$ cat config.mk
export PLATFORM = ihp-sg13g2
export DESIGN_NAME = mpi_send_ctrl_flat
export DESIGN_NICKNAME = d
export VERILOG_FILES = /design/src/rtl/mpi_send_ctrl_if.sv /design/src/rtl/mpi_send_ctrl.sv /design/src/flat_wrapper.sv
export SDC_FILE = /design/constraint.sdc
export NUM_CORES = 1
export LEC_CHECK = 0
export ABC_AREA = 1
export BUFFER_PORTS_ARGS = -buffer_cell sg13g2_buf_2
export CAP_MARGIN = 20
export CELL_PAD_IN_SITES_DETAIL_PLACEMENT = 0
export CELL_PAD_IN_SITES_GLOBAL_PLACEMENT = 1
export CORE_MARGIN = 35
export CORE_UTILIZATION = 40
export DETAILED_ROUTE_END_ITERATION = 7
export PLACE_DENSITY = 0.91
export REMOVE_ABC_BUFFERS = 1
export SYNTH_ARGS = -nofsm -noshare
export SYNTH_HDL_FRONTEND = slang
export SYNTH_SLANG_ARGS = --single-unit
export TNS_END_PERCENT = 30
$ cat constraint.sdc
create_clock -name clk -period 2.78 [get_ports clk]
set_clock_uncertainty 0.15 [all_clocks]
set_input_delay 0.834 -clock clk [delete_from_list [all_inputs] [get_ports clk]]
set_output_delay 0.834 -clock clk [all_outputs]
set_load 0.02 [all_outputs]
$ cat src/rtl/mpi_send_ctrl_if.sv
// rtl/mpi_send_ctrl_if.sv - signal bundle for mpi_send_ctrl: command, payload, outbound/inbound stream, response
interface mpi_send_ctrl_if;
   // Send command
   logic        cmd_valid;
   logic        cmd_ready;
   logic [15:0] cmd_dst_rank;
   logic [7:0]  cmd_src_rank;
   logic [15:0] cmd_size;
   logic [7:0]  cmd_tag;
   // User payload
   logic [63:0] pay_data;
   logic [7:0]  pay_keep;
   logic        pay_last;
   logic        pay_valid;
   logic        pay_ready;
   // MPI stream towards the network
   logic [63:0] stream_out_data;
   logic [7:0]  stream_out_keep;
   logic        stream_out_last;
   logic        stream_out_valid;
   logic        stream_out_ready;
   // Control packets from the network
   logic [63:0] stream_in_data;
   logic [7:0]  stream_in_keep;
   logic        stream_in_last;
   logic        stream_in_valid;
   logic        stream_in_ready;
   // Completion
   logic        resp_valid;
   logic        resp_error;

   modport slave (
      input  cmd_valid, cmd_dst_rank, cmd_src_rank, cmd_size, cmd_tag,
      output cmd_ready,
      input  pay_data, pay_keep, pay_last, pay_valid,
      output pay_ready,
      output stream_out_data, stream_out_keep, stream_out_last, stream_out_valid,
      input  stream_out_ready,
      input  stream_in_data, stream_in_keep, stream_in_last, stream_in_valid,
      output stream_in_ready,
      output resp_valid, resp_error
   );

   modport master (
      output cmd_valid, cmd_dst_rank, cmd_src_rank, cmd_size, cmd_tag,
      input  cmd_ready,
      output pay_data, pay_keep, pay_last, pay_valid,
      input  pay_ready,
      input  stream_out_data, stream_out_keep, stream_out_last, stream_out_valid,
      output stream_out_ready,
      output stream_in_data, stream_in_keep, stream_in_last, stream_in_valid,
      input  stream_in_ready,
      input  resp_valid, resp_error
   );
endinterface

$ cat src/rtl/mpi_send_ctrl.sv
// rtl/mpi_send_ctrl.sv - MPI rendezvous send sequencer; optional wait timeout enabled by MPI_SEND_TIMEOUT_EN
module mpi_send_ctrl #(
   parameter int unsigned GAP_CYCLES     = 10,
   parameter int unsigned TIMEOUT_CYCLES = 65535
) (
   input  logic           clk,
   input  logic           rst,
   mpi_send_ctrl_if.slave bus
);

   typedef enum logic [3:0] {
      S_IDLE,
      S_ENV_HDR,
      S_ENV_PAD,
      S_WAIT_CTS,
      S_GAP,
      S_DATA_HDR,
      S_DATA_PAY,
      S_WAIT_DONE,
      S_RESP
   } state_t;

   localparam logic [7:0] TYPE_SYNC_ENV = 8'd0;
   localparam logic [7:0] TYPE_CLR2SND  = 8'd1;
   localparam logic [7:0] TYPE_DATA     = 8'd2;
   localparam logic [7:0] TYPE_DONE     = 8'd5;

   state_t      r_state;
   state_t      w_state_nxt;

   logic [15:0] r_dst;
   logic [7:0]  r_src;
   logic [15:0] r_size;
   logic [7:0]  r_tag;

   logic [63:0] r_out_data;
   logic [7:0]  r_out_keep;
   logic        r_out_last;
   logic        r_out_valid;

   logic        r_sof;
   logic [31:0] r_gap_cnt;
   logic        r_resp_err;

   logic        w_out_free;
   logic        w_load;
   logic [63:0] w_load_data;
   logic [7:0]  w_load_keep;
   logic        w_load_last;
   logic        w_pay_ready;
   logic        w_err_nxt;
   logic        w_first_beat;
   logic        w_cts_match;
   logic        w_done_match;
   logic        w_gap_done;
   logic        w_zero_len;
   logic        w_timeout;
   logic        w_unused_in;

   function automatic logic [63:0] f_hdr(input logic [7:0] typ, input logic [7:0] tag,
                                         input logic [15:0] size, input logic [7:0] src,
                                         input logic [15:0] dst);
      return {8'd1, tag, size, typ, src, dst};
   endfunction

   // The output register may take a new beat once the current one is gone
   assign w_out_free   = !r_out_valid || bus.stream_out_ready;
   assign w_zero_len   = (r_size == 16'd0);
   assign w_gap_done   = ((r_gap_cnt + 32'd1) >= GAP_CYCLES);

   // Only the first beat of an inbound packet carries a header worth matching
   assign w_first_beat = bus.stream_in_valid && r_sof;
   assign w_cts_match  = w_first_beat
                         && (bus.stream_in_data[31:24] == TYPE_CLR2SND)
                         && (bus.stream_in_data[23:16] == r_dst[7:0])
                         && (bus.stream_in_data[7:0]   == r_src);
   assign w_done_match = w_first_beat
                         && (bus.stream_in_data[31:24] == TYPE_DONE)
                         && (bus.stream_in_data[23:16] == r_dst[7:0])
                         && (bus.stream_in_data[15:0]  == {8'd0, r_src});

   // Upper header bits and keep of inbound packets carry nothing we check
   assign w_unused_in  = ^{bus.stream_in_data[63:32], bus.stream_in_keep};

`ifdef MPI_SEND_TIMEOUT_EN
   logic [15:0] r_to_cnt;

   assign w_timeout = (r_to_cnt == 16'(TIMEOUT_CYCLES));

   // Wait watchdog: restarts whenever the FSM is outside WAIT_CTS/WAIT_DONE
   always_ff @(posedge clk) begin
      if (rst || !((r_state == S_WAIT_CTS) || (r_state == S_WAIT_DONE))) begin
         r_to_cnt <= 16'd0;
      end else begin
         r_to_cnt <= r_to_cnt + 16'd1;
      end
   end
`else
   logic w_unused_cfg;

   assign w_timeout    = 1'b0;
   assign w_unused_cfg = (TIMEOUT_CYCLES == 32'd0);
`endif

   // Next state, beat to load into the output register and payload ready
   always_comb begin
      w_state_nxt = r_state;
      w_load      = 1'b0;
      w_load_data = 64'd0;
      w_load_keep = 8'd0;
      w_load_last = 1'b0;
      w_pay_ready = 1'b0;
      w_err_nxt   = 1'b0;
      case (r_state)
         S_IDLE: begin
            if (bus.cmd_valid) begin
               w_state_nxt = S_ENV_HDR;
            end
         end
         S_ENV_HDR: begin
            if (w_out_free) begin
               w_load      = 1'b1;
               w_load_data = f_hdr(TYPE_SYNC_ENV, r_tag, r_size, r_src, r_dst);
               w_load_keep = 8'hff;
               w_state_nxt = S_ENV_PAD;
            end
         end
         S_ENV_PAD: begin
            if (w_out_free) begin
               w_load      = 1'b1;
               w_load_keep = 8'hff;
               w_load_last = 1'b1;
               w_state_nxt = S_WAIT_CTS;
            end
         end
         S_WAIT_CTS: begin
            // A match in the expiry cycle wins over the timeout
            if (w_cts_match) begin
               w_state_nxt = S_GAP;
            end else if (w_timeout) begin
               w_state_nxt = S_RESP;
               w_err_nxt   = 1'b1;
            end
         end
         S_GAP: begin
            if (w_gap_done) begin
               w_state_nxt = S_DATA_HDR;
            end
         end
         S_DATA_HDR: begin
            if (w_out_free) begin
               w_load      = 1'b1;
               w_load_data = f_hdr(TYPE_DATA, r_tag, r_size, r_src, r_dst);
               w_load_keep = 8'hff;
               w_state_nxt = S_DATA_PAY;
            end
         end
         S_DATA_PAY: begin
            if (w_zero_len) begin
               // Empty message still needs one closing beat; payload is untouched
               if (w_out_free) begin
                  w_load      = 1'b1;
                  w_load_keep = 8'hff;
                  w_load_last = 1'b1;
                  w_state_nxt = S_WAIT_DONE;
               end
            end else begin
               w_pay_ready = w_out_free;
               if (w_out_free && bus.pay_valid) begin
                  w_load      = 1'b1;
                  w_load_data = bus.pay_data;
                  w_load_keep = bus.pay_keep;
                  w_load_last = bus.pay_last;
                  if (bus.pay_last) begin
                     w_state_nxt = S_WAIT_DONE;
                  end
               end
            end
         end
         S_WAIT_DONE: begin
            if (w_done_match) begin
               w_state_nxt = S_RESP;
            end else if (w_timeout) begin
               w_state_nxt = S_RESP;
               w_err_nxt   = 1'b1;
            end
         end
         S_RESP: begin
            w_state_nxt = S_IDLE;
         end
         default: begin
            w_state_nxt = S_IDLE;
         end
      endcase
   end

   // FSM state register
   always_ff @(posedge clk) begin
      if (rst) begin
         r_state <= S_IDLE;
      end else begin
         r_state <= w_state_nxt;
      end
   end

   // Command latch, gap counter and completion status
   always_ff @(posedge clk) begin
      if (rst) begin
         r_dst      <= 16'd0;
         r_src      <= 8'd0;
         r_size     <= 16'd0;
         r_tag      <= 8'd0;
         r_gap_cnt  <= 32'd0;
         r_resp_err <= 1'b0;
      end else begin
         if ((r_state == S_IDLE) && bus.cmd_valid) begin
            r_dst  <= bus.cmd_dst_rank;
            r_src  <= bus.cmd_src_rank;
            r_size <= bus.cmd_size;
            r_tag  <= bus.cmd_tag;
         end
         if (r_state == S_GAP) begin
            r_gap_cnt <= r_gap_cnt + 32'd1;
         end else begin
            r_gap_cnt <= 32'd0;
         end
         r_resp_err <= w_err_nxt;
      end
   end

   // Registered outbound beat, held until the consumer takes it
   always_ff @(posedge clk) begin
      if (rst) begin
         r_out_valid <= 1'b0;
         r_out_data  <= 64'd0;
         r_out_keep  <= 8'd0;
         r_out_last  <= 1'b0;
      end else if (w_out_free) begin
         r_out_valid <= w_load;
         if (w_load) begin
            r_out_data <= w_load_data;
            r_out_keep <= w_load_keep;
            r_out_last <= w_load_last;
         end
      end
   end

   // Inbound start-of-frame tracker
   always_ff @(posedge clk) begin
      if (rst) begin
         r_sof <= 1'b1;
      end else if (bus.stream_in_valid) begin
         r_sof <= bus.stream_in_last;
      end
   end

   assign bus.cmd_ready        = (r_state == S_IDLE);
   assign bus.pay_ready        = w_pay_ready;
   assign bus.stream_out_data  = r_out_data;
   assign bus.stream_out_keep  = r_out_keep;
   assign bus.stream_out_last  = r_out_last;
   assign bus.stream_out_valid = r_out_valid;
   assign bus.stream_in_ready  = 1'b1;
   assign bus.resp_valid       = (r_state == S_RESP);
   assign bus.resp_error       = r_resp_err;

endmodule
$ cat src/flat_wrapper.sv
// flat-port wrapper written by rule: the top's interface ports become plain ports
module mpi_send_ctrl_flat 
#(
   parameter int unsigned GAP_CYCLES     = 10,
   parameter int unsigned TIMEOUT_CYCLES = 65535
)
  (clk, rst, bus_cmd_valid, bus_cmd_dst_rank, bus_cmd_src_rank, bus_cmd_size, bus_cmd_tag, bus_cmd_ready, bus_pay_data, bus_pay_keep, bus_pay_last, bus_pay_valid, bus_pay_ready, bus_stream_out_data, bus_stream_out_keep, bus_stream_out_last, bus_stream_out_valid, bus_stream_out_ready, bus_stream_in_data, bus_stream_in_keep, bus_stream_in_last, bus_stream_in_valid, bus_stream_in_ready, bus_resp_valid, bus_resp_error);
  mpi_send_ctrl_if bus_i ();
  input  logic clk;
  input  logic rst;
  input wire logic [$bits(bus_i.cmd_valid)-1:0] bus_cmd_valid;
  input wire logic [$bits(bus_i.cmd_dst_rank)-1:0] bus_cmd_dst_rank;
  input wire logic [$bits(bus_i.cmd_src_rank)-1:0] bus_cmd_src_rank;
  input wire logic [$bits(bus_i.cmd_size)-1:0] bus_cmd_size;
  input wire logic [$bits(bus_i.cmd_tag)-1:0] bus_cmd_tag;
  output wire logic [$bits(bus_i.cmd_ready)-1:0] bus_cmd_ready;
  input wire logic [$bits(bus_i.pay_data)-1:0] bus_pay_data;
  input wire logic [$bits(bus_i.pay_keep)-1:0] bus_pay_keep;
  input wire logic [$bits(bus_i.pay_last)-1:0] bus_pay_last;
  input wire logic [$bits(bus_i.pay_valid)-1:0] bus_pay_valid;
  output wire logic [$bits(bus_i.pay_ready)-1:0] bus_pay_ready;
  output wire logic [$bits(bus_i.stream_out_data)-1:0] bus_stream_out_data;
  output wire logic [$bits(bus_i.stream_out_keep)-1:0] bus_stream_out_keep;
  output wire logic [$bits(bus_i.stream_out_last)-1:0] bus_stream_out_last;
  output wire logic [$bits(bus_i.stream_out_valid)-1:0] bus_stream_out_valid;
  input wire logic [$bits(bus_i.stream_out_ready)-1:0] bus_stream_out_ready;
  input wire logic [$bits(bus_i.stream_in_data)-1:0] bus_stream_in_data;
  input wire logic [$bits(bus_i.stream_in_keep)-1:0] bus_stream_in_keep;
  input wire logic [$bits(bus_i.stream_in_last)-1:0] bus_stream_in_last;
  input wire logic [$bits(bus_i.stream_in_valid)-1:0] bus_stream_in_valid;
  output wire logic [$bits(bus_i.stream_in_ready)-1:0] bus_stream_in_ready;
  output wire logic [$bits(bus_i.resp_valid)-1:0] bus_resp_valid;
  output wire logic [$bits(bus_i.resp_error)-1:0] bus_resp_error;
  assign bus_i.cmd_valid = bus_cmd_valid;
  assign bus_i.cmd_dst_rank = bus_cmd_dst_rank;
  assign bus_i.cmd_src_rank = bus_cmd_src_rank;
  assign bus_i.cmd_size = bus_cmd_size;
  assign bus_i.cmd_tag = bus_cmd_tag;
  assign bus_cmd_ready = bus_i.cmd_ready;
  assign bus_i.pay_data = bus_pay_data;
  assign bus_i.pay_keep = bus_pay_keep;
  assign bus_i.pay_last = bus_pay_last;
  assign bus_i.pay_valid = bus_pay_valid;
  assign bus_pay_ready = bus_i.pay_ready;
  assign bus_stream_out_data = bus_i.stream_out_data;
  assign bus_stream_out_keep = bus_i.stream_out_keep;
  assign bus_stream_out_last = bus_i.stream_out_last;
  assign bus_stream_out_valid = bus_i.stream_out_valid;
  assign bus_i.stream_out_ready = bus_stream_out_ready;
  assign bus_i.stream_in_data = bus_stream_in_data;
  assign bus_i.stream_in_keep = bus_stream_in_keep;
  assign bus_i.stream_in_last = bus_stream_in_last;
  assign bus_i.stream_in_valid = bus_stream_in_valid;
  assign bus_stream_in_ready = bus_i.stream_in_ready;
  assign bus_resp_valid = bus_i.resp_valid;
  assign bus_resp_error = bus_i.resp_error;
  mpi_send_ctrl #(.GAP_CYCLES(GAP_CYCLES), .TIMEOUT_CYCLES(TIMEOUT_CYCLES)) u_core (.clk(clk), .rst(rst), .bus(bus_i));
endmodule
=== Yosys cells after proc, flatten, opt, wreduce, memory -nomap -nowiden ===
Cells that the tools add are included.

* Bits of input ports: 200
* Word-level logic and storage cells: 81
* Output and inout bits: 79
* Flip-flop bits (word level): 159

* Reductions and logical operators: 17
* Bitwise operators: 1
* Eq/ne operators: 23
* $lt $le $gt $ge: 1
* Muxes and demuxes: 27
* Add/sub/neg operators: 1

{| class="wikitable"
|+ Operator list
! cell !! number
|-
| $pmux 64 s3 || 1
|-
| $mux 64 || 2
|-
| $mux 4 || 11
|-
| $add 32x1->32 const B || 1
|-
| $ge 32x4->1 const B || 1
|-
| $pmux 4 s8 || 1
|-
| $eq 16x8->1 || 1
|-
| $eq 4x3->1 const B || 4
|-
| $eq 8x8->1 || 2
|-
| $logic_not 16->1 || 1
|-
| $mux 8 || 2
|-
| $pmux 8 s2 || 1
|-
| $ne 2x1->1 const B || 6
|-
| $reduce_and 10->1 || 1
|-
| $logic_and 1x1->1 || 9
|-
| $eq 4x2->1 const B || 2
|-
| $eq 8x1->1 const B || 1
|-
| $eq 8x3->1 const B || 1
|-
| $mux 1 || 7
|-
| $ne 3x2->1 const B || 2
|-
| $eq 4x1->1 const B || 1
|-
| $eq 4x4->1 const B || 1
|-
| $logic_not 4->1 || 1
|-
| $pmux 1 s2 || 2
|-
| 8 further kinds || 8
|}

=== Longest topological paths before layout ===
Gate-level depths: netlist of run 1.

* Depth after elaboration: 7
* Mapped depth: 23
* Depth with buffers taken out: 23

=== Worst setup path after synthesis of run 1 ===
Ideal clock, no wire load.

* Path type: reg2reg
* From: reg u_core.r_gap_cnt[0]
* To: reg u_core.r_state[2]
* Arrival time: 2.282 ns
* Setup slack: 0.230 ns
* Required time: 2.512 ns
* Library setup time: 0.118 ns
* Cell stages (with the launch flop): 20
* Buffers on the path: 0
* Period minus slack after synthesis: 2.550 ns
* Cells stage by stage: dfrbpq_1 nand2_2 nor3_2 nand4_1 nor3_2 nand4_1 nor3_2 nand4_1 nor3_2 nand3_1 nor3_2 nand3_1 xnor2_1 nor2_1 nand2_1 nor2_2 nand2_2 nand2_2 nand2_1 nor2b_2

* Word-level cells in the longest chain between the ends: 4

{| class="wikitable"
|+ Ends and longest elaborated chain
! item !! line !! RTL
|-
| start: declaration || mpi_send_ctrl.sv:42 || <nowiki>logic [31:0] r_gap_cnt;</nowiki>
|-
| start signal: assignment || mpi_send_ctrl.sv:223 || <nowiki>r_gap_cnt <= r_gap_cnt + 32'd1;</nowiki>
|-
| $add 32x1->32 || mpi_send_ctrl.sv:69 || <nowiki>assign w_gap_done = ((r_gap_cnt + 32'd1) >= GAP_CYCLES);</nowiki>
|-
| $ge 32x4->1 || mpi_send_ctrl.sv:69 ||
|-
| $ne 2x1->1 (no line) || - ||
|-
| $reduce_and 10->1 (no line) || - ||
|-
| end signal: assignment || mpi_send_ctrl.sv:202 || <nowiki>r_state <= w_state_nxt;</nowiki>
|-
| end: declaration || mpi_send_ctrl.sv:28 || <nowiki>state_t r_state;</nowiki>
|}

No other way between the ends.
A chain may end at the register's enable or synchronous reset.

=== Final worst setup path of run 1 ===
* From: reg u_core.r_gap_cnt[1]
* To: reg u_core.r_state[2]

The elaborated chain is that of the path after synthesis.

==> results.ini, run 1 <==
[floorplanning]
die_w_um = 256
rows = 48
taps = 0
ios = 279
die-height_um = 256
core_mm2 = 0.0336
die-area_mm2 = 0.0654
start_util_pct = 41.0

[power]
p_sw_mw = 1.74
leakage_nw = 1010
clockPowerShare_pct = 33.0
seq_power_share_pct = 49.7
internal-power_mw = 5.77
combPwrFrac_pct = 17.3
switching_share_pct = 23.1
power_per_cell_area_mw_per_mm2 = 394
ir_drop_uv = 4310

[routing]
viasPerCell = 5.16
metal3_length_um = 16600
vias = 7001
ant_nets = 0
routed_wirelength_um = 37100
firstDrtPassIters = 4
wl_per_cell_um = 27.3
wl_metal2_um = 19600
dr.first_iter.drc_count = 302
drc = 0
wl_metal4_um = 895

[logic_synthesis]
yosysWarnings = 1
syn_area_per_cell_um2 = 16.1
synth_top_area_share_pct = 56.5
synth_top_area_cell = dfrbpq_1
synth_ff_type = dfrbpq_1
ys_seq_area_share_pct = 56.5
synth_cell_type_count = 28
synth.cell_area_mm2 = 0.0138
ys_seq_elements = 159
synth.area.top_cells = dfrbpq_1 (56%), a21oi_1 (7.9%), o21ai_1 (5.3%)
postSynthCellCount = 857

[placement]
placed_area_mm2 = 0.0175
io_buffer_count = 236
dp_hpwl_um = 30600
gp_congestion = 0.570

[final_layout]
nets = 1559
layout-drive-gt1-share_pct = 23.5
fill_cells = 1881
antenna_cells = 0
fin_area_mm2 = 0.0191
area_growth_pct = 38.1

[cts]
postCtsHoldBufs = 0
clk_latency_ns = 0.37
htree_levels = 5
cts_tree = done
path_clk_slew_ns = 0.03
cts_buffers = 49
clk_path_buf_depth = 3
cts_root_buf = buf_8
numClockSinks = 159

[timing]
setup_ws_ns = -0.00861
min_period_ns = 2.79
fmax_mhz = 359
holdWs_ns = 0.139
finalCritPeriodShare_pct = 100
finalHoldViolCount = 0
slew-limit-headroom_pct = 82.6
slew_violations = 0
drv_fanout = 1
setup_viol = 3
tightest_slew_ns = 0.436
rsz0062_at_grt = yes

[setup_path]
cp_max_fo = 5
worstSetupPathType = register to register
start_kind = register
arrival_ns = 2.89
crit_required_ns = 2.88
crit_path_end_kind = register

[global_routing]
grt_max_degree = 17
gr-total-overflow = 0
grt_pass1_vias = 7339
grt_pass1_wl_um = 53200
antenna_found_initial = 0
grt_use_total_pct = 7.32

[worst_hold_path]
hp-class = register to register

[job]
drv_cap = 0

[status]
status = finished, violations left
violations = max-fanout violations, negative setup slack

==> cell type report <==
cell class                 count  area, um2  area share (%)
clock buffer                  49       1500            7.89
multi-input combinational    546       5090            26.7
clock inverter                 1       5.44          0.0286
inverter                      97        532            2.79
tie                          161       1170            6.13
timing repair buffer         345       2960            15.5
sequential                   159       7790            40.9
==> routing by layer <==
metal   track usage, %  share of wire [%]  vias to the layer above
Metal5               0                  0                        -
Metal4               0                2.4                        0
Metal3            12.2                 45                       65
Metal2            17.6                 53                     3111
Metal1               -                  -                     3825
==> flip-flops by register name (all words and copies together) (netlist names) <==
signal,count
u_core.r_sof,1
u_core.bus.stream_out_valid,1
u_core.r_tag,8
u_core.bus.stream_out_data,64
u_core.r_src,8
u_core.r_dst,16
u_core.r_gap_cnt,32
u_core.bus.stream_out_last,1
u_core.r_state,4
u_core.bus.stream_out_keep,8
u_core.r_size,16
==> per-stage QoR <==
step | setup TNS, ns | instances | utilization, % | worst slack (ns) | total power [mW]
final | -0.0168 | 1358 | 56.7 | -0.00861 | 7.51
after global routing | -0.890 | 1358 | 56.7 | -0.227 | 7.83
after global placement | 0 | 1301 | 52.0 | 0.109 | 5.03
after detailed placement | 0 | 1301 | 52.0 | 0.0611 | 5.06
after floorplan | -87.62 | 963 | - | -1.32 | 4.46
after CTS | 0 | 1351 | 56.5 | 0.0326 | 7.55
==> synthesized netlist by cell type, types with 2 or more instances <==
library cell,number
nor2_2,2
inv_2,2
nor2_1,59
xor2_1,12
nand2_2,4
nor2b_2,2
nand4_1,9
nor3_1,12
buf_1,53
nand2b_1,3
inv_1,95
a22oi_1,43
nand2_1,83
nand3b_1,2
and2_1,2
o21ai_1,80
nor4_1,11
a21oi_1,120
nor2b_1,56
xnor2_1,18
nand3_1,16
nor3_2,9
dfrbpq_1,159
==> kinds of logic after synthesis <==
logic type      after synthesis  share of synthesized area, %
other cells                   2                         0.105
flops                       159                          56.5
compound gates              244                          16.6
simple gates                272                          17.0
buf+inv                     150                          6.64
xor+xnor                     30                          3.16
==> final timing paths <==
| kind | start | slack (ns) | to | cells past startpoint |
|---|---|---|---|---|
| worst max register to register | u_core.r_gap_cnt[1] | -0.009 | u_core.r_state[2] | 22 |
| worst max-delay path | u_core.r_gap_cnt[1] | -0.009 | u_core.r_state[2] | 22 |
| worst min register to register | u_core.bus.stream_out_keep[1] | 0.14 | u_core.bus.stream_out_keep[1] | 2 |
| worst min-delay path | u_core.bus.stream_out_keep[1] | 0.14 | u_core.bus.stream_out_keep[1] | 2 |
==> worst max-delay path, cell delays in order (launching register included) <==
cell	delay (ns)
dfrbpq_2	0.19
nand2_2	0.06
nor3_2	0.12
nand4_1	0.19
nor3_2	0.15
nand4_1	0.13
buf_2	0.12
nor3_2	0.13
nand4_1	0.16
nor3_2	0.15
nand3_1	0.15
nor3_2	0.12
buf_2	0.13
nand2_2	0.06
xor2_1	0.10
nand2_1	0.09
nor2_2	0.07
nand2_2	0.06
nor2_2	0.06
nand2_2	0.08
nand2_2	0.07
nand2_2	0.05
nor2b_2	0.08
==> power by group through the flow <==
stage | logic (mW) | registers, mW | clock network, mW
after floorplan | 0.672 | 3.79 | 0
after global placement | 1.28 | 3.75 | 0
after detailed placement | 1.30 | 3.76 | 0
after CTS | 1.30 | 3.74 | 2.51
after global routing | 1.45 | 3.76 | 2.61
final | 1.30 | 3.74 | 2.48
==> layout by cell type (no fill, tap or decap), drive strengths merged, types with 2 or more instances in the layout <==
cell    Yosys  final
nor4       11     11
o21ai      80     80
xor2       12     12
buf        53    394
a21oi     120    120
tiehi       1    160
nand4       9      9
a22oi      43     43
inv        97     98
xnor2      18     18
nor2b      58     58
dfrbpq    159    159
nand3b      2      2
nand3      16     16
nand2b      3      3
nor3       21     21
nor2       61     61
nand2      87     87
and2        2      2
==> repair_timing <==
action / in CTS / in global routing
setup buffers: 0 / 7
gates resized for setup: 0 / 7
setup endpoints to repair: 0 / 4
No activity file was read; power rests on OpenSTA's default activity.
==> run 2: changes to the inputs <==
--- a/config.mk
+++ b/config.mk
@@ -14,7 +14,6 @@
 export CORE_UTILIZATION = 40
 export DETAILED_ROUTE_END_ITERATION = 7
 export PLACE_DENSITY = 0.91
-export REMOVE_ABC_BUFFERS = 1
 export SYNTH_ARGS = -nofsm -noshare
 export SYNTH_HDL_FRONTEND = slang
 export SYNTH_SLANG_ARGS = --single-unit
==> run 2 against run 1 <==
  * The run still ends with max-fanout violations, negative setup slack unresolved
  * First-iteration DRC count increased by 16%
  * Largest cell class unchanged
  * Critical endpoint is now u_core.r_state[3]
  * Clock-buffer cell count unchanged
  * Combinational power about the same
  * Via count increased by 0.83%
  * Worst setup slack got worse by 0.050 ns
  * Routed wire length increased by 1.5%
==> results.ini, run 2 (synthesis gave the netlist of run 1 again) <==
[status]
status = finished, violations left
violations = max-fanout violations, negative setup slack

[setup_path]
arrival_ns = 2.93  ; +0.04 ns
path_depth = 20  ; -9.1%
worstSetupPathType = register to register
reg2reg_depth = 20  ; -9.1%
cpMostUsedCell = nor3_2
critPathSlowestCell = nand4_1
start_kind = register
crit_required_ns = 2.87  ; about the same
crit_path_end_kind = register
cp_max_fo = 4  ; -1
cp_num_buf_inv = 2  ; unchanged
path_cells = nand2_2, nor3_2, nand4_1, nor3_2, nand4_1, nor3_2, nand4_1, nor3_2, nand3_1, nor3_2, nand3_1, buf_4, nor3_2, nand3_1, nand2_2, nor2b_2, nand2_2, nand2_2, buf_2, nor3_2
cp_slowest_stage_delay_ns = 0.22  ; +0.03 ns
cp_top_family = simple AND/OR/NAND/NOR gates

[floorplanning]
die_w_um = 256  ; unchanged
core_mm2 = 0.0336  ; unchanged
start_util_pct = 41.0  ; unchanged
ios = 279  ; unchanged
die-area_mm2 = 0.0654  ; unchanged
taps = 0  ; unchanged
rows = 48  ; unchanged
die-height_um = 256  ; unchanged

[routing]
ant_nets = 0  ; unchanged
viasPerCell = 5.21  ; +0.98%
wl_per_cell_um = 27.8  ; +1.7%
vias = 7059  ; +0.83%
routed_wirelength_um = 37700  ; +1.5%
drc = 0  ; unchanged
dr.first_iter.drc_count = 349  ; +16%
firstDrtPassIters = 4  ; unchanged

[placement]
dp_slack_ns = 0.0815  ; +0.0203 ns
io_buffer_count = 236  ; unchanged
placed_area_mm2 = 0.0174  ; -0.31%
dp_hpwl_um = 31300  ; +2.4%
gp_congestion = 0.586  ; +2.8%

[cts]
path_clk_slew_ns = 0.03  ; about the same
cts_tree = done
numClockSinks = 159  ; unchanged
cts_buffers = 49  ; unchanged
clk_path_buf_depth = 3  ; unchanged
cts_root_buf = buf_8
htree_levels = 5  ; unchanged
clk_latency_ns = 0.37  ; about the same

[final_layout]
fill_cells = 1882  ; +0.053%
antenna_cells = 0  ; unchanged
fin_area_mm2 = 0.0190  ; -0.14%
layout-drive-gt1-share_pct = 23.2  ; -0.26 points
largest_reg_flops = 64  ; unchanged
nets = 1557  ; -0.13%
area_growth_pct = 37.9
final_common_cell = buf_2
final_cell_mix = buf_2 (241), tiehi (160), dfrbpq_1 (156)

[timing]
setup_ws_ns = -0.0586  ; -0.0500 ns
slew_violations = 0  ; unchanged
min_period_ns = 2.84  ; +0.0500 ns
drv_fanout = 1  ; unchanged
finalHoldViolCount = 0  ; unchanged
tightest_slew_ns = 0.311  ; -0.126 ns
slew-limit-headroom_pct = 87.6  ; +5.0 points
finalCritPeriodShare_pct = 102  ; +1.8 points
setup_viol = 4  ; +1
fmax_mhz = 352  ; -1.8%
rsz0062_at_grt = yes

[global_routing]
antenna_found_initial = 0  ; unchanged
gr-total-overflow = 0  ; unchanged
grt_max_degree = 17  ; unchanged
grt_pass1_wl_um = 54000  ; +1.4%
grt_use_total_pct = 7.44  ; +0.11 points
grt_pass1_vias = 7293  ; -0.63%

[power]
power_per_cell_area_mw_per_mm2 = 393  ; -0.22%
ir_drop_uv = 17300  ; +300%
leakage_nw = 1010  ; +0.13%
p_sw_mw = 1.72  ; -1.0%
clockPowerShare_pct = 32.8  ; -0.2 points
seq_power_share_pct = 50.0  ; +0.3 points
switching_share_pct = 22.9  ; -0.16 points
internal-power_mw = 5.77  ; -0.15%
combPwrFrac_pct = 17.1  ; -0.2 points

[worst_hold_path]
holdPathStages = 1  ; -1
hp-class = register to register

[job]
drv_cap = 0  ; unchanged

## run 2: worst paths after layout
path | from | to | slack, ns
hold reg to reg | u_core.r_gap_cnt[0] | u_core.r_gap_cnt[0] | 0.13
setup reg to reg | u_core.r_gap_cnt[0] | u_core.r_state[3] | -0.06
hold / removal | u_core.r_gap_cnt[0] | u_core.r_gap_cnt[0] | 0.13
setup / recovery | u_core.r_gap_cnt[0] | u_core.r_state[3] | -0.06
## run 2: what timing repair did
item                       in CTS  in global routing
setup endpoints to repair       0                  4
hold buffers                    0                  0
resized for setup               0                  7
setup buffers                   0                 11
## run 2: cell type report
type	count	area, um2	share of cell area [%]
Clock inverter	1	5.44	0.0286
Timing Repair Buffer	343	2930	15.4
Clock buffer	49	1500	7.91
Tie cell	161	1170	6.14
Multi-Input combinational cell	546	5090	26.7
Inverter	97	532	2.79
Sequential cell	159	7790	41.0
## run 2: power by group through the flow
stage          combinational, mW  clock, mW  sequential, mW
3_3_place_gp                1.26          0            3.76
4_1_cts                     1.28       2.49            3.75
2_1_floorplan              0.724          0            3.79
5_1_grt                     1.43       2.60            3.77
6_report                    1.28       2.46            3.74
3_5_place_dp                1.28          0            3.77
## run 2: metal layers
metal / part of all wire, % / vias up / track usage [%] / wire [um]
Metal5: 0 / - / 0 / 0
Metal4: 3.2 / 0 / 0.150 / 1200
Metal3: 44 / 110 / 11.9 / 16600
Metal2: 53 / 3136 / 18.3 / 19900
Metal1: - / 3813 / - / -
## run 2: through the flow
stage          util, %  cells  hold WS (ns)  power, mW  setup TNS (ns)
6_report          56.6   1356         0.128       7.48          -0.155
5_1_grt           56.6   1356         0.139       7.80           -1.35
4_1_cts           56.3   1345         0.143       7.52               0
3_3_place_gp      51.8   1295         0.130       5.01               0
2_1_floorplan        -   1016         0.122       4.51               0
3_5_place_dp      51.8   1295         0.134       5.05               0
## run 2: worst register-to-register path, stage by stage (launching register included)
cell,delay (ns)
dfrbpq_2,0.20
nand2_2,0.07
nor3_2,0.13
nand4_1,0.22
nor3_2,0.14
nand4_1,0.17
nor3_2,0.14
nand4_1,0.22
nor3_2,0.16
nand3_1,0.14
nor3_2,0.13
nand3_1,0.11
buf_4,0.10
nor3_2,0.11
nand3_1,0.14
nand2_2,0.05
nor2b_2,0.03
nand2_2,0.06
nand2_2,0.08
buf_2,0.10
nor3_2,0.06
==> run 3: changes to the inputs <==
==> constraint.sdc (replaced) <==
create_clock -name clk -period 2.7 [get_ports clk]
set_clock_uncertainty 0.15 [all_clocks]
set_input_delay 0.81 -clock clk [delete_from_list [all_inputs] [get_ports clk]]
set_output_delay 0.81 -clock clk [all_outputs]
set_load 0.02 [all_outputs]
==> run 3 against run 2 <==
  * The flow finishes with violations (max-fanout violations)
  * Critical path depth up 1
  * Register-to-register slack improved by 0.07 ns
  * Non-clock buffer count is 10 higher
  * Combinational power rose by 5%
  * Worst setup slack improved by 0.075 ns
  * Total power increased by 3.3%
  * Critical endpoint is now u_core.r_state[0]
  * Highest routed layer unchanged
==> results.ini, run 3 (synthesis gave the netlist of run 1 again) <==
[timing]
slew-limit-headroom_pct = 84.6  ; -3.0 points
finalCritPeriodShare_pct = 99.4  ; -2.7 points
setup_ws_ns = 0.0160  ; +0.0746 ns
rsz0062_at_grt = yes
fmax_mhz = 373  ; +5.8%
slew_violations = 0  ; unchanged
drv_fanout = 1  ; unchanged
min_period_ns = 2.68  ; -0.155 ns
tightest_slew_ns = 0.385  ; +0.0746 ns
tns_ns = 0  ; +0.155 ns
setup_viol = 0  ; -4
finalHoldViolCount = 0  ; unchanged

[routing]
wl_per_cell_um = 27.9  ; +0.38%
firstDrtPassIters = 5  ; +1
metal3_length_um = 16700  ; +0.86%
wl_metal4_um = 1200  ; about the same
viasPerCell = 5.22  ; +0.35%
vias = 7136  ; +1.1%
wl_metal2_um = 20200  ; +1.4%
dr.first_iter.drc_count = 342  ; -2.0%
ant_nets = 0  ; unchanged
routed_wirelength_um = 38100  ; +1.1%
drc = 0  ; unchanged

[setup_path]
worstSetupPathType = register to register
reg2reg_from = u_core.r_gap_cnt[0]
critPathSlowestCell = nand4_1
r2r_slack_ns = 0.02  ; +0.07 ns
path_cells = nand2_2, nor3_2, nand4_1, nor3_2, nand4_1, buf_2, nor3_2, nand4_1, nor3_2, nand3_1, nor3_2, nand3_1, buf_4, nor3_2, nand3_1, nand2_2, nor2b_2, nand2_2, nand2_2, nand2_1, nor2b_1
cp_max_fo = 4  ; unchanged
critPathLaunch = u_core.r_gap_cnt[0]
r2r_end = u_core.r_state[0]
cp_slowest_stage_delay_ns = 0.20  ; -0.02 ns
cpMostUsedCell = nor3_2
endpoint = u_core.r_state[0]
reg2reg_depth = 21  ; +5.0%
crit_required_ns = 2.79  ; -0.08 ns
start_kind = register
arrival_ns = 2.77  ; -0.16 ns
crit_path_end_kind = register

[global_routing]
grt_use_total_pct = 7.49  ; +0.055 points
metal2_usage_pct = 18.2  ; -0.052 points
grt_use_metal4_pct = 0.391  ; +0.24 points
gr-total-overflow = 0  ; unchanged
use_metal3_pct = 12.0  ; +0.047 points
grt_pass1_vias = 7372  ; +1.1%
antenna_found_initial = 0  ; unchanged
grt-busiest-layer = Metal2
grt_pass1_wl_um = 54100  ; +0.21%
grt_max_degree = 17  ; unchanged

[final_layout]
layout-drive-gt1-share_pct = 23.9  ; +0.64 points
fin_area_mm2 = 0.0192  ; +0.65%
final_common_cell = buf_2
largest_reg_flops = 64  ; unchanged
area_growth_pct = 38.8
final_cell_mix = buf_2 (245), tiehi (160), dfrbpq_1 (157)
antenna_cells = 0  ; unchanged
final_util_pct = 57.0  ; +0.37 points
nets = 1567  ; +0.64%

[floorplanning]
die-area_mm2 = 0.0654  ; unchanged
start_util_pct = 41.0  ; unchanged
die-height_um = 256  ; unchanged
die_w_um = 256  ; unchanged
rows = 48  ; unchanged
ios = 279  ; unchanged
core_mm2 = 0.0336  ; unchanged
taps = 0  ; unchanged

[placement]
placed_area_mm2 = 0.0175  ; +0.35%
dp_slack_ns = 0.0427  ; -0.0388 ns
dp_hpwl_um = 31600  ; +0.82%
io_buffer_count = 236  ; unchanged
gp_congestion = 0.588  ; +0.27%

[cts]
clk_latency_ns = 0.37  ; about the same
path_clk_slew_ns = 0.03  ; about the same
cts_buffers = 49  ; unchanged
numClockSinks = 159  ; unchanged
cts_tree = done
cts_root_buf = buf_8
htree_levels = 5  ; unchanged
clk_path_buf_depth = 3  ; unchanged

[power]
leakage_nw = 997  ; -1.6%
power_per_cell_area_mw_per_mm2 = 404  ; +2.6%
ir_drop_uv = 8420  ; -51%
total_power_mw = 7.73  ; +3.3%

[status]
violations = max-fanout violations
status = finished, violations left

[worst_hold_path]
hp-class = register to register

[job]
drv_cap = 0  ; unchanged

## run 3: cell types whose count changed in the layout (fill, tap and decap cells not counted), sizes merged
cell and delta:
buf +10
## run 3: worst min-delay path by stage
| stage | end | from | cells past startpoint |
|---|---|---|---|
| 2_1_floorplan | u_core.r_gap_cnt[0] | u_core.r_gap_cnt[0] | 1 |
| 3_3_place_gp | u_core.bus.stream_out_keep[2] | u_core.bus.stream_out_keep[2] | 2 |
| 3_5_place_dp | u_core.bus.stream_out_keep[2] | u_core.bus.stream_out_keep[2] | 2 |
| 4_1_cts | u_core.bus.stream_out_keep[2] | u_core.bus.stream_out_keep[2] | 2 |
| 5_1_grt | u_core.bus.stream_out_keep[5] | u_core.bus.stream_out_keep[5] | 2 |
| 6_report | u_core.bus.stream_out_keep[7] | u_core.bus.stream_out_keep[7] | 2 |
## run 3: routing by layer
metal	vias to the layer above	part of all wire, %
Metal2	3191	53
Metal1	3832	-
Metal4	0	3.1
Metal5	-	0
Metal3	113	44
## run 3: cell type report
cell class / count / area [um2]
Multi-Input combinational cell: 546 / 5110
Clock inverter: 1 / 5.44
Sequential cell: 159 / 7790
Fill cell: 1914 / 14500
Inverter: 97 / 532
Clock buffer: 49 / 1500
Tie cell: 161 / 1170
Timing Repair Buffer: 353 / 3040
## run 3: power by group
| part | internal [mW] | switching [mW] |
|---|---|---|
| clock | 1.76 | 0.781 |
| sequential | 3.69 | 0.160 |
| combinational | 0.493 | 0.846 |
| total | 5.94 | 1.79 |
## run 3: through the flow
step                std cells  hold slack (ns)
global route             1366            0.153
finish                   1366            0.140
CTS                      1349            0.141
detailed placement       1299            0.133
floorplan                1016            0.122
global placement         1299            0.130
## run 3: critical path, delay by kind of cell (launching register included)
kind | cells | cell delay (ns)
buffers and inverters | 2 | 0.21
DFF | 1 | 0.18
and+or+nand+nor | 19 | 1.99
## run 3: timing repair
item,in CTS,in global routing
setup buffers,0,17
hold buffers,0,0
gates resized for setup,0,11
endpoints found under the setup margin,0,4
